[config.mk]
export PLATFORM = ihp-sg13g2
export DESIGN_NAME = microsequencer
export DESIGN_NICKNAME = d
export VERILOG_FILES = /design/src/rtl/microsequencer.sv
export SDC_FILE = /design/constraint.sdc
export NUM_CORES = 1
export LEC_CHECK = 0
export BUFFER_PORTS_ARGS = -buffer_cell sg13g2_buf_4
export CAP_MARGIN = 20
export CORE_AREA = 20 20 114 117
export CTS_BUF_LIST = sg13g2_buf_16
export CTS_CLUSTER_SIZE = 8
export DETAILED_ROUTE_END_ITERATION = 16
export DIE_AREA = 0 0 134 137
export PLACE_DENSITY = 0.79
export SLEW_MARGIN = 20
export SYNTH_ARGS = -nofsm -noshare
export SYNTH_HDL_FRONTEND = slang
export SYNTH_SLANG_ARGS = --single-unit
[constraint.sdc]
create_clock -name clk -period 1.6 [get_ports clk]
set_clock_uncertainty 0.15 [all_clocks]
set_input_delay 0.08 -clock clk [delete_from_list [all_inputs] [get_ports clk]]
set_output_delay 0.08 -clock clk [all_outputs]
set_load 0.1 [all_outputs]
[src/rtl/microsequencer.sv]
// Next-address generator for the microprogrammed control unit: increment,
// dispatch, jump, branch, bounded memory-wait loops and a shallow call stack.
module microsequencer #(
  parameter int unsigned ADDR_W      = 10,
  parameter int unsigned FETCH_ADDR  = 1,
  parameter int unsigned STACK_DEPTH = 2,
  parameter int unsigned TIMEOUT     = 255
) (
  input  logic              clk,
  input  logic              reset,
  input  logic              hold,
  input  logic [2:0]        n_sel,
  input  logic [1:0]        cond_sel,
  input  logic              inv,
  input  logic [ADDR_W-1:0] cr_addr,
  input  logic [ADDR_W-1:0] decode_addr,
  input  logic              moc,
  input  logic              cond,
  input  logic              irq,
  output logic [ADDR_W-1:0] next_state,
  output logic [ADDR_W-1:0] state,
  output logic              stack_err,
  output logic              timeout_err
);

  localparam int unsigned TMR_W = $clog2(TIMEOUT + 1);
  localparam int unsigned CNT_W = $clog2(STACK_DEPTH + 1);

  localparam logic [2:0] N_DISPATCH = 3'b000;
  localparam logic [2:0] N_FETCH    = 3'b001;
  localparam logic [2:0] N_INCR     = 3'b010;
  localparam logic [2:0] N_JUMP     = 3'b011;
  localparam logic [2:0] N_BRANCH   = 3'b100;
  localparam logic [2:0] N_WAIT     = 3'b101;
  localparam logic [2:0] N_CALL     = 3'b110;
  localparam logic [2:0] N_RETURN   = 3'b111;

  logic [ADDR_W-1:0] stack [STACK_DEPTH];
  logic [CNT_W-1:0]  sp;
  logic [TMR_W-1:0]  timer;

  logic              c_sel;
  logic              c;
  logic [ADDR_W-1:0] inc;
  logic [TMR_W-1:0]  timer_nxt;
  logic              do_push;
  logic              do_pop;
  logic              set_serr;
  logic              set_terr;

  // Next-address selection; stack[0] is always the top of stack.
  always_comb begin
    c_sel     = 1'b1;
    next_state = '0;
    timer_nxt = '0;
    do_push   = 1'b0;
    do_pop    = 1'b0;
    set_serr  = 1'b0;
    set_terr  = 1'b0;
    inc       = state + ADDR_W'(1);

    case (cond_sel)
      2'd0:    c_sel = moc;
      2'd1:    c_sel = cond;
      2'd2:    c_sel = irq;
      default: c_sel = 1'b1;
    endcase
    c = c_sel ^ inv;

    case (n_sel)
      N_DISPATCH: next_state = decode_addr;
      N_FETCH:    next_state = ADDR_W'(FETCH_ADDR);
      N_INCR:     next_state = inc;
      N_JUMP:     next_state = cr_addr;
      N_BRANCH:   next_state = c ? cr_addr : inc;
      N_WAIT: begin
        if (c) begin
          next_state = inc;
        end else if (timer == TMR_W'(TIMEOUT - 1)) begin
          next_state = ADDR_W'(FETCH_ADDR);
          set_terr   = 1'b1;
        end else begin
          next_state = state;
          timer_nxt  = timer + TMR_W'(1);
        end
      end
      N_CALL: begin
        next_state = cr_addr;
        do_push    = 1'b1;
        set_serr   = (sp == CNT_W'(STACK_DEPTH));
      end
      N_RETURN: begin
        if (sp == '0) begin
          next_state = ADDR_W'(FETCH_ADDR);
          set_serr   = 1'b1;
        end else begin
          next_state = stack[0];
          do_pop     = 1'b1;
        end
      end
      default: next_state = inc;
    endcase

    if (reset) next_state = '0;
  end

  // State, stack and timer commit; hold freezes everything but next_state.
  always_ff @(posedge clk) begin
    if (reset) begin
      state       <= '0;
      sp          <= '0;
      timer       <= '0;
      stack_err   <= 1'b0;
      timeout_err <= 1'b0;
      for (int i = 0; i < int'(STACK_DEPTH); i++) stack[i] <= '0;
    end else if (!hold) begin
      state       <= next_state;
      timer       <= timer_nxt;
      stack_err   <= stack_err | set_serr;
      timeout_err <= timeout_err | set_terr;
      if (do_push) begin
        // Shifting down drops the oldest entry when the stack is full.
        for (int i = int'(STACK_DEPTH) - 1; i > 0; i--) stack[i] <= stack[i-1];
        stack[0] <= inc;
        if (sp != CNT_W'(STACK_DEPTH)) sp <= sp + CNT_W'(1);
      end else if (do_pop) begin
        for (int i = 0; i < int'(STACK_DEPTH) - 1; i++) stack[i] <= stack[i+1];
        stack[STACK_DEPTH-1] <= '0;
        sp <= sp - CNT_W'(1);
      end
    end
  end

endmodule

[ihp-sg13g2_excerpts/config.mk]
# From ihp-sg13g2/config.mk (excerpt)
# The design's config.mk overrides what is set with ?=.
export DONT_USE_CELLS += \
sg13g2_lgcp_1 \
sg13g2_sighold \
sg13g2_slgcp_1 \
sg13g2_dfrbp_2
export MIN_ROUTING_LAYER    ?= Metal2
export MAX_ROUTING_LAYER    ?= Metal5
[ihp-sg13g2_excerpts/tech.lef]
# From ihp-sg13g2/lef/sg13g2_tech.lef (excerpt)
LAYER Metal2
  TYPE ROUTING ;
  DIRECTION VERTICAL ;
  PITCH 0.48 ;
  WIDTH 0.20 ;
END Metal2
LAYER Metal3
  TYPE ROUTING ;
  DIRECTION HORIZONTAL ;
  PITCH 0.42 ;
  WIDTH 0.20 ;
END Metal3
LAYER Metal4
  TYPE ROUTING ;
  DIRECTION VERTICAL ;
  PITCH 0.48 ;
  WIDTH 0.20 ;
END Metal4
LAYER Metal5
  TYPE ROUTING ;
  DIRECTION HORIZONTAL ;
  PITCH 0.42 ;
  WIDTH 0.20 ;
END Metal5
# From ihp-sg13g2/lef/sg13g2_stdcell.lef (excerpt)
SITE CoreSite
  CLASS CORE ;
  SIZE 0.48 BY 3.78 ;
END CoreSite
[ihp-sg13g2_excerpts/setRC.tcl]
# From ihp-sg13g2/setRC.tcl (excerpt)
# Resistance in kohm and capacitance in pF, per um of wire. Final timing uses extracted values instead.
set_layer_rc -layer Metal2 -resistance 2.53519E-03 -capacitance 1.69121E-04
set_layer_rc -layer Metal3 -resistance 1.54329E-03 -capacitance 1.82832E-04
set_layer_rc -layer Metal4 -resistance 6.31424E-04 -capacitance 1.66454E-04
set_layer_rc -layer Metal5 -resistance 6.84051E-04 -capacitance 8.57431E-05
set_wire_rc -signal -resistance 2.07259E-03 -capacitance 1.73072E-04
set_wire_rc -clock -resistance 2.48603E-03 -capacitance 1.44812E-04
[ihp-sg13g2_excerpts/cells.lib]
/* Excerpt of the cell library that the flow read, with its values unchanged. It holds, for a
   selection of cell families, the type with the most instances after synthesis of the first run.
   Some cells of the worst setup path after layout of the first run are included. Some of that
   path's arcs have their delay table, in full. Where several tables fit an arc's edges, the slowest
   sets its delay; tables that set no delay on this path are left out. Everything else is left out.
   */
/* ihp-sg13g2/lib/sg13g2_stdcell_typ_1p20V_25C.lib */
library (sg13g2_stdcell_typ_1p20V_25C) {
  delay_model : table_lookup;
  capacitive_load_unit (1,pf);
  leakage_power_unit : "1pW";
  time_unit : "1ns";
  voltage_unit : "1V";
  nom_temperature : 25;
  nom_voltage : 1.2;
  operating_conditions (sg13g2_stdcell_typ_1p20V_25C) {
    process : 1;
    temperature : 25;
    voltage : 1.2;
  }
  lu_table_template (TIMING_DELAY_7x7ds1) {
    variable_1 : input_net_transition;
    variable_2 : total_output_net_capacitance;
  }
  cell (sg13g2_a21o_1) {
    area : 12.7008;
    pin (X) {
      direction : "output";
      function : "((A1*A2)+B1)";
      max_capacitance : 0.3;
      timing () {
        related_pin : "B1";
        timing_sense : positive_unate;
        timing_type : combinational;
        when : "(A1 * !A2)";
        cell_fall (TIMING_DELAY_7x7ds1) {
          index_1 ("0.0186, 0.0966, 0.174, 0.3294, 0.6408, 1.263, 2.5074");
          index_2 ("0.001, 0.0234, 0.039, 0.0648, 0.108, 0.18, 0.3");
          values ( \
            "0.0901402, 0.154753, 0.190701, 0.248833, 0.345181, 0.505336, 0.771759", \
            "0.12255, 0.187535, 0.223801, 0.282021, 0.378277, 0.538487, 0.805015", \
            "0.146158, 0.212662, 0.249121, 0.307515, 0.404032, 0.564307, 0.83072", \
            "0.180788, 0.24963, 0.286374, 0.344934, 0.441959, 0.602351, 0.869126", \
            "0.228856, 0.303456, 0.340949, 0.39918, 0.496167, 0.656833, 0.923722", \
            "0.291131, 0.376099, 0.414691, 0.472539, 0.569275, 0.729958, 0.997325", \
            "0.370661, 0.475097, 0.517637, 0.578478, 0.676273, 0.835808, 1.10286" \
          );
        }
      }
    }
    pin (A1) {
      direction : "input";
      capacitance : 0.00271758;
    }
    pin (A2) {
      direction : "input";
      capacitance : 0.00280734;
    }
    pin (B1) {
      direction : "input";
      capacitance : 0.00263163;
    }
  }
  cell (sg13g2_buf_16) {
    area : 45.36;
    pin (X) {
      direction : "output";
      function : "A";
      max_capacitance : 4.8;
      timing () {
        related_pin : "A";
        timing_sense : positive_unate;
        timing_type : combinational;
        cell_rise (TIMING_DELAY_7x7ds1) {
          index_1 ("0.0186, 0.0966, 0.174, 0.3294, 0.6408, 1.263, 2.5074");
          index_2 ("0.001, 0.3744, 0.624, 1.0368, 1.728, 2.88, 4.8");
          values ( \
            "0.0559696, 0.129942, 0.174003, 0.246122, 0.366899, 0.567565, 0.901839", \
            "0.09361, 0.168776, 0.212744, 0.284899, 0.405533, 0.606663, 0.940961", \
            "0.118026, 0.195208, 0.238981, 0.311206, 0.431669, 0.632459, 0.966917", \
            "0.153532, 0.234971, 0.278392, 0.350112, 0.470125, 0.670778, 1.00496", \
            "0.20233, 0.294003, 0.336776, 0.408536, 0.527923, 0.72739, 1.06152", \
            "0.267844, 0.375442, 0.419163, 0.490642, 0.60992, 0.808407, 1.14129", \
            "0.357741, 0.487835, 0.534002, 0.609052, 0.728364, 0.926306, 1.25873" \
          );
        }
      }
    }
    pin (A) {
      direction : "input";
      capacitance : 0.0170499;
    }
  }
  cell (sg13g2_dfrbpq_1) {
    area : 48.9888;
    cell_leakage_power : 510.516;
    pin (Q) {
      direction : "output";
      function : "IQ";
      max_capacitance : 0.3;
    }
    pin (CLK) {
      direction : "input";
      capacitance : 0.00276968;
    }
    pin (D) {
      direction : "input";
      capacitance : 0.00141962;
    }
    pin (RESET_B) {
      direction : "input";
      capacitance : 0.00508666;
    }
    ff (IQ,IQN) {
      clear : "RESET_B'";
      clocked_on : "CLK";
      next_state : "D";
    }
  }
  cell (sg13g2_nor2_1) {
    area : 7.2576;
    cell_leakage_power : 82.9235;
    pin (Y) {
      direction : "output";
      function : "!(A+B)";
      max_capacitance : 0.3;
    }
    pin (A) {
      direction : "input";
      capacitance : 0.00304068;
    }
    pin (B) {
      direction : "input";
      capacitance : 0.00291906;
    }
  }
  cell (sg13g2_nor2_2) {
    area : 10.8864;
    pin (Y) {
      direction : "output";
      function : "!(A+B)";
      max_capacitance : 0.3;
      timing () {
        related_pin : "B";
        timing_sense : negative_unate;
        timing_type : combinational;
        cell_fall (TIMING_DELAY_7x7ds1) {
          index_1 ("0.0186, 0.0966, 0.174, 0.3294, 0.6408, 1.263, 2.5074");
          index_2 ("0.001, 0.0234, 0.039, 0.0648, 0.108, 0.18, 0.3");
          values ( \
            "0.0197571, 0.0476104, 0.0650549, 0.0937577, 0.141823, 0.221673, 0.354802", \
            "0.0386333, 0.0870498, 0.10944, 0.141944, 0.191559, 0.271936, 0.405015", \
            "0.0485818, 0.112864, 0.141504, 0.180362, 0.23623, 0.320312, 0.454285", \
            "0.060578, 0.150354, 0.188545, 0.239802, 0.308881, 0.40617, 0.549165", \
            "0.0757694, 0.202549, 0.257308, 0.327136, 0.420615, 0.5438, 0.714947", \
            "0.0931214, 0.270547, 0.349765, 0.451501, 0.580804, 0.751288, 0.973879", \
            "0.108972, 0.352664, 0.46555, 0.612956, 0.803258, 1.04346, 1.35258" \
          );
        }
      }
    }
    pin (A) {
      direction : "input";
      capacitance : 0.00580332;
    }
    pin (B) {
      direction : "input";
      capacitance : 0.00560432;
    }
  }
  cell (sg13g2_o21ai_1) {
    area : 9.072;
    cell_leakage_power : 126.64;
    pin (Y) {
      direction : "output";
      function : "!((A1+A2)*B1)";
      max_capacitance : 0.3;
    }
    pin (A1) {
      direction : "input";
      capacitance : 0.00337155;
    }
    pin (A2) {
      direction : "input";
      capacitance : 0.0033406;
    }
    pin (B1) {
      direction : "input";
      capacitance : 0.00320963;
    }
  }
}
### Cells and area after synthesis of the first run, for the excerpt's cell types

Cells by type
* dfrbpq_1: number 42, total area 2057.5 um2
* nor2_1: number 41, total area 297.6 um2
* o21ai_1: number 37, total area 335.7 um2
* a21o_1: number 4, total area 50.8 um2
* nor2_2: number 2, total area 21.8 um2
* types not in the excerpt (29): number 201, total area 1995.0 um2
* total: number 327, total area 4758.4 um2

### Slew, load and delay along the final worst setup path of the first run

Loads are pin plus wire capacitance. Wire resistance can move a delay away from a plain table lookup.

* path type: input -> output
* input arrival: 0.0800 ns

Arc by arc
* buf_16: arc A->X, edges rise->rise, input wire delay 0.0002 ns, slew at the input 0.0005 ns, load 0.0116 pF, cell delay 0.0493 ns, output arrival 0.1296 ns
* mux2_1: arc S->X, edges rise->fall, input wire delay 0.0001 ns, slew at the input 0.0161 ns, load 0.0036 pF, cell delay 0.1451 ns, output arrival 0.2748 ns
* mux2_2: arc A0->X, edges fall->fall, input wire delay 0.0000 ns, slew at the input 0.0361 ns, load 0.0190 pF, cell delay 0.1593 ns, output arrival 0.4341 ns
* xor2_1: arc A->X, edges fall->rise, input wire delay 0.0002 ns, slew at the input 0.0590 ns, load 0.0164 pF, cell delay 0.1657 ns, output arrival 0.6000 ns
* buf_4: arc A->X, edges rise->rise, input wire delay 0.0002 ns, slew at the input 0.1587 ns, load 0.0371 pF, cell delay 0.1668 ns, output arrival 0.7670 ns
* nor3_2: arc C->Y, edges rise->fall, input wire delay 0.0002 ns, slew at the input 0.0565 ns, load 0.0036 pF, cell delay 0.0361 ns, output arrival 0.8033 ns
* a21o_1: arc B1->X, edges fall->fall, input wire delay 0.0000 ns, slew at the input 0.0313 ns, load 0.0043 pF, cell delay 0.1048 ns, output arrival 0.9081 ns
* a221oi_1: arc B2->Y, edges fall->rise, input wire delay 0.0000 ns, slew at the input 0.0309 ns, load 0.0150 pF, cell delay 0.2370 ns, output arrival 1.1452 ns
* nor2_2: arc B->Y, edges rise->fall, input wire delay 0.0002 ns, slew at the input 0.2456 ns, load 0.0101 pF, cell delay 0.0849 ns, output arrival 1.2303 ns
* buf_8: arc A->X, edges fall->fall, input wire delay 0.0001 ns, slew at the input 0.0603 ns, load 0.1033 pF, cell delay 0.1182 ns, output arrival 1.3486 ns

* arrival: 1.3501 ns
* required time: 1.3700 ns
* setup slack: 0.0199 ns

==> results of run 1 <==
## worst paths after layout
check                        startpoint                          to  depth (start not counted)
hold / removal               cr_addr[0]       state[0]$_SDFFE_PP0N_                          3
setup / recovery            cond_sel[1]               next_state[4]                         10
hold reg to reg   stack[0][6]$_DFFE_PP_  stack[0][16]$_SDFFCE_PP0P_                          2
setup reg to reg  timer[6]$_SDFFE_PP0N_       state[5]$_SDFFE_PP0N_                          9
## kinds of logic after synthesis
group,after synthesis,share of synthesized area (%)
AND/OR/NAND/NOR,118,20.7
other,1,0.153
flip-flops,42,43.2
multiplexers,2,0.801
AO/OA/AOI/OAI,97,21.2
XOR/XNOR,22,6.71
buffers and inverters,45,7.17
## worst reg2reg max path, delay by kind of cell, from the launching register on
family | cells | stage delay (ns)
buf+inv | 3 | 0.31
flops | 1 | 0.19
simple gates | 4 | 0.46
compound gates | 2 | 0.21
## repair_timing
action	in CTS	in global routing
setup buffers	1	19
endpoints found under the hold margin	4	0
pin swaps	1	13
hold buffers	2	0
gates resized for setup	3	25
endpoints found under the setup margin	10	11
## placed cells by master (no fill, tap or decap), types with 3 or more instances in the layout
master and count:
a21o_1 4, nor2b_1 4, nor3_1 8, nor3_2 3, buf_8 9, dfrbpq_1 29
nand3_1 11, nand2_1 22, tiehi 42, xnor2_1 11, nand2b_1 3, buf_1 42
dfrbpq_2 13, inv_1 33, nor2_2 15, buf_16 10, a21oi_1 19, a22oi_1 21
a21oi_2 3, a221oi_1 13, and2_1 8, nor2_1 28, nor2b_2 3, buf_2 6
xor2_1 11, buf_4 46, nand4_1 3, o21ai_1 37
## flip-flops by register name, indices dropped and copies added (netlist names)
name	count
timer	8
state	10
stack_err	1
stack	20
timeout_err	1
sp	2
## layout make-up
class | count | area (µm²)
clock buffers | 9 | 408
clock inverters | 6 | 32.7
fillers | 356 | 1750
inverters | 27 | 147
multi-input cells | 239 | 2450
flip-flops and latches | 42 | 2080
tie cells | 42 | 305
repair buffers | 106 | 1320
## per-stage QoR
stage               setup TNS [ns]  hold slack (ns)  util, %
floorplan                   -0.327           0.0169        -
global placement                 0            0.106     70.0
detailed placement               0            0.109     70.0
CTS                              0           0.0601     76.0
global route                -0.149           0.0895     79.4
finish                           0           0.0672     79.4
## per-layer routing
layer   GRT usage, %  share of wire, %
Metal3          11.6                40
Metal5             0                 0
Metal2          20.9                55
Metal4             0               4.7
## power by group
group | total (W) | switching (W) | internal (W)
Clock | 0.00119 | 0.000359 | 0.000828
Combinational | 0.000478 | 0.000297 | 0.000181
Sequential | 0.00148 | 0.0000211 | 0.00146
Total | 0.00315 | 0.000677 | 0.00247
==> impl_metrics.py, run 1 <==
metrics = {
    "status": {
        "status": "finished, final reports clean",
    },
    "drt": {
        "drtIter0Drc": 189,
        "wl_metal3_um": 4310,
        "firstDrtPassIters": 4,
        "via_count": 2653,
        "viasPerCell": 5.63,
        "drt-wirelength-per-cell_um": 22.9,
        "detail-route-antenna-nets": 0,
        "drt-total-wl_um": 10800,
        "drcViolationCount": 0,
        "route.metal4.wl_um": 505,
        "wl_metal2_um": 5950,
    },
    "clock_network": {
        "cts-root-buf": "buf_16",
        "cts_htree_levels": 3,
        "clk_latency_ns": 0.16,
        "tritoncts": "built",
        "clock_sink_count": 42,
        "clk_path_buf_depth": 2,
        "clk_pin_slew_ns": 0.02,
        "cts_inserted_buffers": 9,
    },
    "floorplan": {
        "std_cell_rows": 24,
        "die_h_um": 137,
        "core_um2": 8490,
        "die-area_um2": 18400,
        "initial_utilization_pct": 56.0,
        "taps": 0,
        "fp.dieW_um": 134,
        "io-pin-count": 54,
    },
    "global_route": {
        "grt_pass1_vias": 2526,
        "grt_start_max_net_pins": 9,
        "grt_use_total_pct": 7.88,
        "overflow": 0,
        "antenna_found_initial": 0,
        "grt_pass1_wl_um": 16000,
    },
    "power": {
        "ir_drop_uv": 6630,
        "p_per_area_nw_per_um2": 467,
        "p_total_w": 0.00315,
        "leakage_nw": 163,
    },
    "setup_path": {
        "rrSetupSlack_ns": 0.14,
        "path_buf_inv": 3,
        "critPathSlowestCell": "a221oi_1",
        "cp-start-kind": "primary input",
        "worst-setup-path-type": "in -> out",
        "cp_max_fo": 8,
        "critical_path.max_stage_delay_ns": 0.24,
        "path_cells": "buf_16 -> mux2_1 -> mux2_2 -> xor2_1 -> buf_4 -> nor3_2 -> a21o_1 -> a221oi_1 -> nor2_2 -> buf_8",
        "setup.worst_path.end_class": "primary output",
        "cp_data_required_time_ns": 1.37,
        "cp.arrival_ns": 1.35,
        "path_delay_family": "buffers and inverters",
    },
    "sta": {
        "max_slew_margin_pct": 89.7,
        "finalCritPeriodShare_pct": 98.8,
        "clock.fmax_mhz": 633,
        "drv_fanout": 0,
        "max_slew.worst_pin.slew_ns": 0.258,
        "setup_viol": 0,
        "period_minus_slack_ns": 1.58,
        "rsz0062_at_grt": "true",
        "fin_ws_ns": 0.0199,
        "slew_violations": 0,
        "hold_viol_final": 0,
    },
    "placement": {
        "gp_congestion": 0.488,
        "dp.cells": 434,
        "place_area_um2": 5950,
        "hpwlAfterDp_um": 8270,
        "port_buffers": 53,
        "dpl_worst_slack_ns": 0.0335,
    },
    "final_layout": {
        "design_area_um2": 6750,
        "n_antenna_cell": 0,
        "layout-drive-gt1-share_pct": 24.4,
        "fin_cells": 471,
        "area_growth_syn_to_layout_pct": 41.7,
        "num-nets-final": 499,
    },
    "synth": {
        "yosys_register_bits": 42,
        "syn_avg_cell_area_um2": 14.6,
        "yosysMostFrequentCell": "dfrbpq_1",
        "yosys-top-cells-count": "42 x dfrbpq_1, 41 x nor2_1, 37 x o21ai_1",
        "synthTopCellsByArea": "dfrbpq_1 43%, o21ai_1 7.1%, nor2_1 6.3%, a22oi_1 4.8%, a21oi_1 4.0%",
        "synthCells": 327,
        "synth.distinct_cells": 34,
        "synth_area_um2": 4760,
        "ys.flop_type": "dfrbpq_1",
        "synth_top_area_share_pct": 43.2,
        "yosys.area.top_type": "dfrbpq_1",
        "ys_seq_area_share_pct": 43.2,
        "ys_warn_count": 1,
    },
    "hold_path": {
        "hp-class": "in -> reg",
    },
    "flow_run": {
        "maxCapViolCount": 0,
    },
}
Power figures use the tool's default switching activity.
==> inputs of run 2 (changes only) <==
- CORE_AREA: 20 20 114 117 -> 20 20 91 146
- DIE_AREA: 0 0 134 137 -> 0 0 111 166
- PLACE_DENSITY: 0.79 -> 0.8
==> run 2 against run 1 <==
Against the previous run: design area grew 0.30%; the flow now finishes with violations (negative setup slack); first-iteration DRC count fell by 5.8%; global-route usage rose by 0.40 points; critical path depth is 2 lower; critical path type is now reg -> out; largest power group unchanged; setup slack worse by 0.10 ns; clock-buffer cell count unchanged; wire length grew 6.0%; maximum frequency decreased by 6.1%.
==> impl_metrics.py, run 2 (synthesis results as in run 1) <==
metrics = {
    "sta": {
        "slew_violations": 0,
        "finalCritPeriodShare_pct": 105,
        "drv_fanout": 0,
        "setup_viol": 3,
        "tns_ns": -0.150,
        "max_slew_margin_pct": 90.6,
        "rsz0062_at_grt": "true",
        "clock.fmax_mhz": 594,
        "period_minus_slack_ns": 1.68,
        "fin_ws_ns": -0.0832,
        "max_slew.worst_pin.slew_ns": 0.235,
        "hold_viol_final": 0,
    },
    "clock_network": {
        "clock_sink_count": 42,
        "clk_latency_ns": 0.16,
        "tritoncts": "built",
        "cts_htree_levels": 3,
        "cts-root-buf": "buf_16",
        "cts_inserted_buffers": 9,
        "clk_path_buf_depth": 2,
        "clk_pin_slew_ns": 0.02,
    },
    "setup_path": {
        "reg2reg_depth": 8,
        "cp-start-kind": "flop",
        "cp_max_fo": 3,
        "worst-setup-path-type": "reg -> out",
        "setup.worst_path.end_class": "primary output",
        "timing.critical_path.from": "timer[3]$_SDFFE_PP0N_",
        "rrSetupSlack_ns": 0.11,
        "timing.rr.start": "timer[3]$_SDFFE_PP0N_",
        "r2r-end": "state[4]$_SDFFE_PP0N_",
        "cp.arrival_ns": 1.45,
        "crit_end": "next_state[2]",
        "cp_data_required_time_ns": 1.37,
    },
    "power": {
        "pwr-share-seq_pct": 46.8,
        "power.internal_w": 0.00248,
        "pwr-share-clk_pct": 37.5,
        "leakage_nw": 169,
        "p_per_area_nw_per_um2": 467,
        "p_switching_w": 0.000685,
        "swShare_pct": 21.7,
        "comb_power_share_pct": 15.6,
        "ir_drop_uv": 7000,
    },
    "final_layout": {
        "final_common_cell": "buf_1",
        "reg_top3": "stack (20), state (10), timer (8)",
        "num-nets-final": 502,
        "num-fill-cells": 346,
        "mostFrequentLayoutCells": "47 x buf_1, 43 x buf_4, 42 x tiehi",
        "top_register": "stack",
        "area_growth_syn_to_layout_pct": 42.2,
        "post-route-util_pct": 79.3,
        "n_antenna_cell": 0,
        "design_area_um2": 6770,
        "largest_register_ffs": 20,
        "fin_cells": 475,
        "layout-drive-gt1-share_pct": 23.4,
    },
    "drt": {
        "drt-total-wl_um": 11400,
        "via_count": 2811,
        "viasPerCell": 5.92,
        "detail-route-antenna-nets": 0,
        "drtIter0Drc": 178,
        "drt-wirelength-per-cell_um": 24.0,
        "firstDrtPassIters": 5,
        "drcViolationCount": 0,
    },
    "global_route": {
        "antenna_found_initial": 0,
        "grt_util_metal2_pct": 24.8,
        "overflow": 0,
        "grt_use_total_pct": 8.27,
        "grt_start_max_net_pins": 9,
        "grt_pass1_vias": 2527,
        "gr-usage-metal4_pct": 0.255,
        "grt_pass1_wl_um": 16800,
        "grtUsagemetal3_pct": 9.91,
        "busiest_layer": "Metal2",
    },
    "hold_path": {
        "hp-class": "in -> reg",
    },
    "floorplan": {
        "std_cell_rows": 32,
        "die-area_um2": 18400,
        "initial_utilization_pct": 55.8,
        "fp.dieW_um": 111,
        "core_um2": 8530,
        "die_h_um": 166,
        "taps": 0,
        "io-pin-count": 54,
    },
    "placement": {
        "hpwlAfterDp_um": 8420,
        "port_buffers": 53,
        "dp.cells": 438,
        "place_area_um2": 5970,
        "gp_congestion": 0.493,
    },
    "status": {
        "violations": "negative setup slack",
        "status": "finished with violations",
    },
    "flow_run": {
        "maxCapViolCount": 0,
    },
}
run 2: cell types whose count changed in the layout (fill, tap and decap cells not counted):
cell / change
dfrbpq_2: -2
nor2_1: +1
nor2_2: -1
buf_1: +5
dfrbpq_1: +2
buf_4: -3
inv_1: +1
a21oi_2: +1
a21oi_1: -1
buf_8: +1
run 2: repair_timing:
action,4_1_cts,5_1_grt
setup buffers,3,16
pin swaps,5,14
endpoints found under the setup margin,10,10
gates resized for setup,5,23
hold buffers,2,0
endpoints found under the hold margin,6,0
cloned,0,0
run 2: power by group through the flow:
| stage | clock, W | sequential, W | combinational (W) |
|---|---|---|---|
| floorplan | 0 | 0.00155 | 0.000243 |
| CTS | 0.00120 | 0.00148 | 0.000450 |
| finish | 0.00119 | 0.00148 | 0.000494 |
| global route | 0.00124 | 0.00148 | 0.000524 |
| global placement | 0 | 0.00149 | 0.000431 |
| detailed placement | 0 | 0.00149 | 0.000437 |
run 2: area by class of cell:
type	instances	area [µm²]	area share, %
multi-input combinational	239	2460	36.3
sequential	42	2080	30.7
timing repair buffer	109	1330	19.7
clock buffer	9	408	6.03
tie	42	305	4.51
inverter	27	147	2.17
clock inverter	7	38.1	0.563
run 2: per-stage QoR:
step | power, W | setup slack (ns) | hold slack, ns
6_report | 0.00316 | -0.0832 | 0.0877
5_1_grt | 0.00325 | -0.147 | 0.0982
4_1_cts | 0.00313 | -0.0467 | 0.0736
3_5_place_dp | 0.00193 | -0.0164 | 0.110
3_3_place_gp | 0.00192 | 0.0109 | 0.102
2_1_floorplan | 0.00179 | -0.149 | 0.0169
run 2: worst max-delay path: stages (launching register included):
cell and delay, ns:
dfrbpq_1 0.21, nand3_1 0.15, nor3_2 0.18, buf_1 0.12
nor4_2 0.04, a221oi_1 0.25, nor2b_2 0.18, nor2_2 0.04
buf_8 0.11
run 2: worst min-delay path by stage:
stage / slack, ns / cells after the start / startpoint / end
final: 0.09 / 3 / cr_addr[9] / state[9]$_SDFFE_PP0N_
after global routing: 0.1 / 3 / cr_addr[9] / state[9]$_SDFFE_PP0N_
after CTS: 0.07 / 3 / cr_addr[9] / state[9]$_SDFFE_PP0N_
after detailed placement: 0.11 / 2 / reset / sp[1]$_SDFFE_PP0P_
after global placement: 0.10 / 2 / reset / sp[1]$_SDFFE_PP0P_
after floorplan: 0.02 / 1 / hold / state[9]$_SDFFE_PP0N_
run 2: routing by layer:
layer	wire [µm]	part of all wire, %
Metal3	3840	34
Metal2	6730	59
Metal5	0	0
Metal4	848	7.4
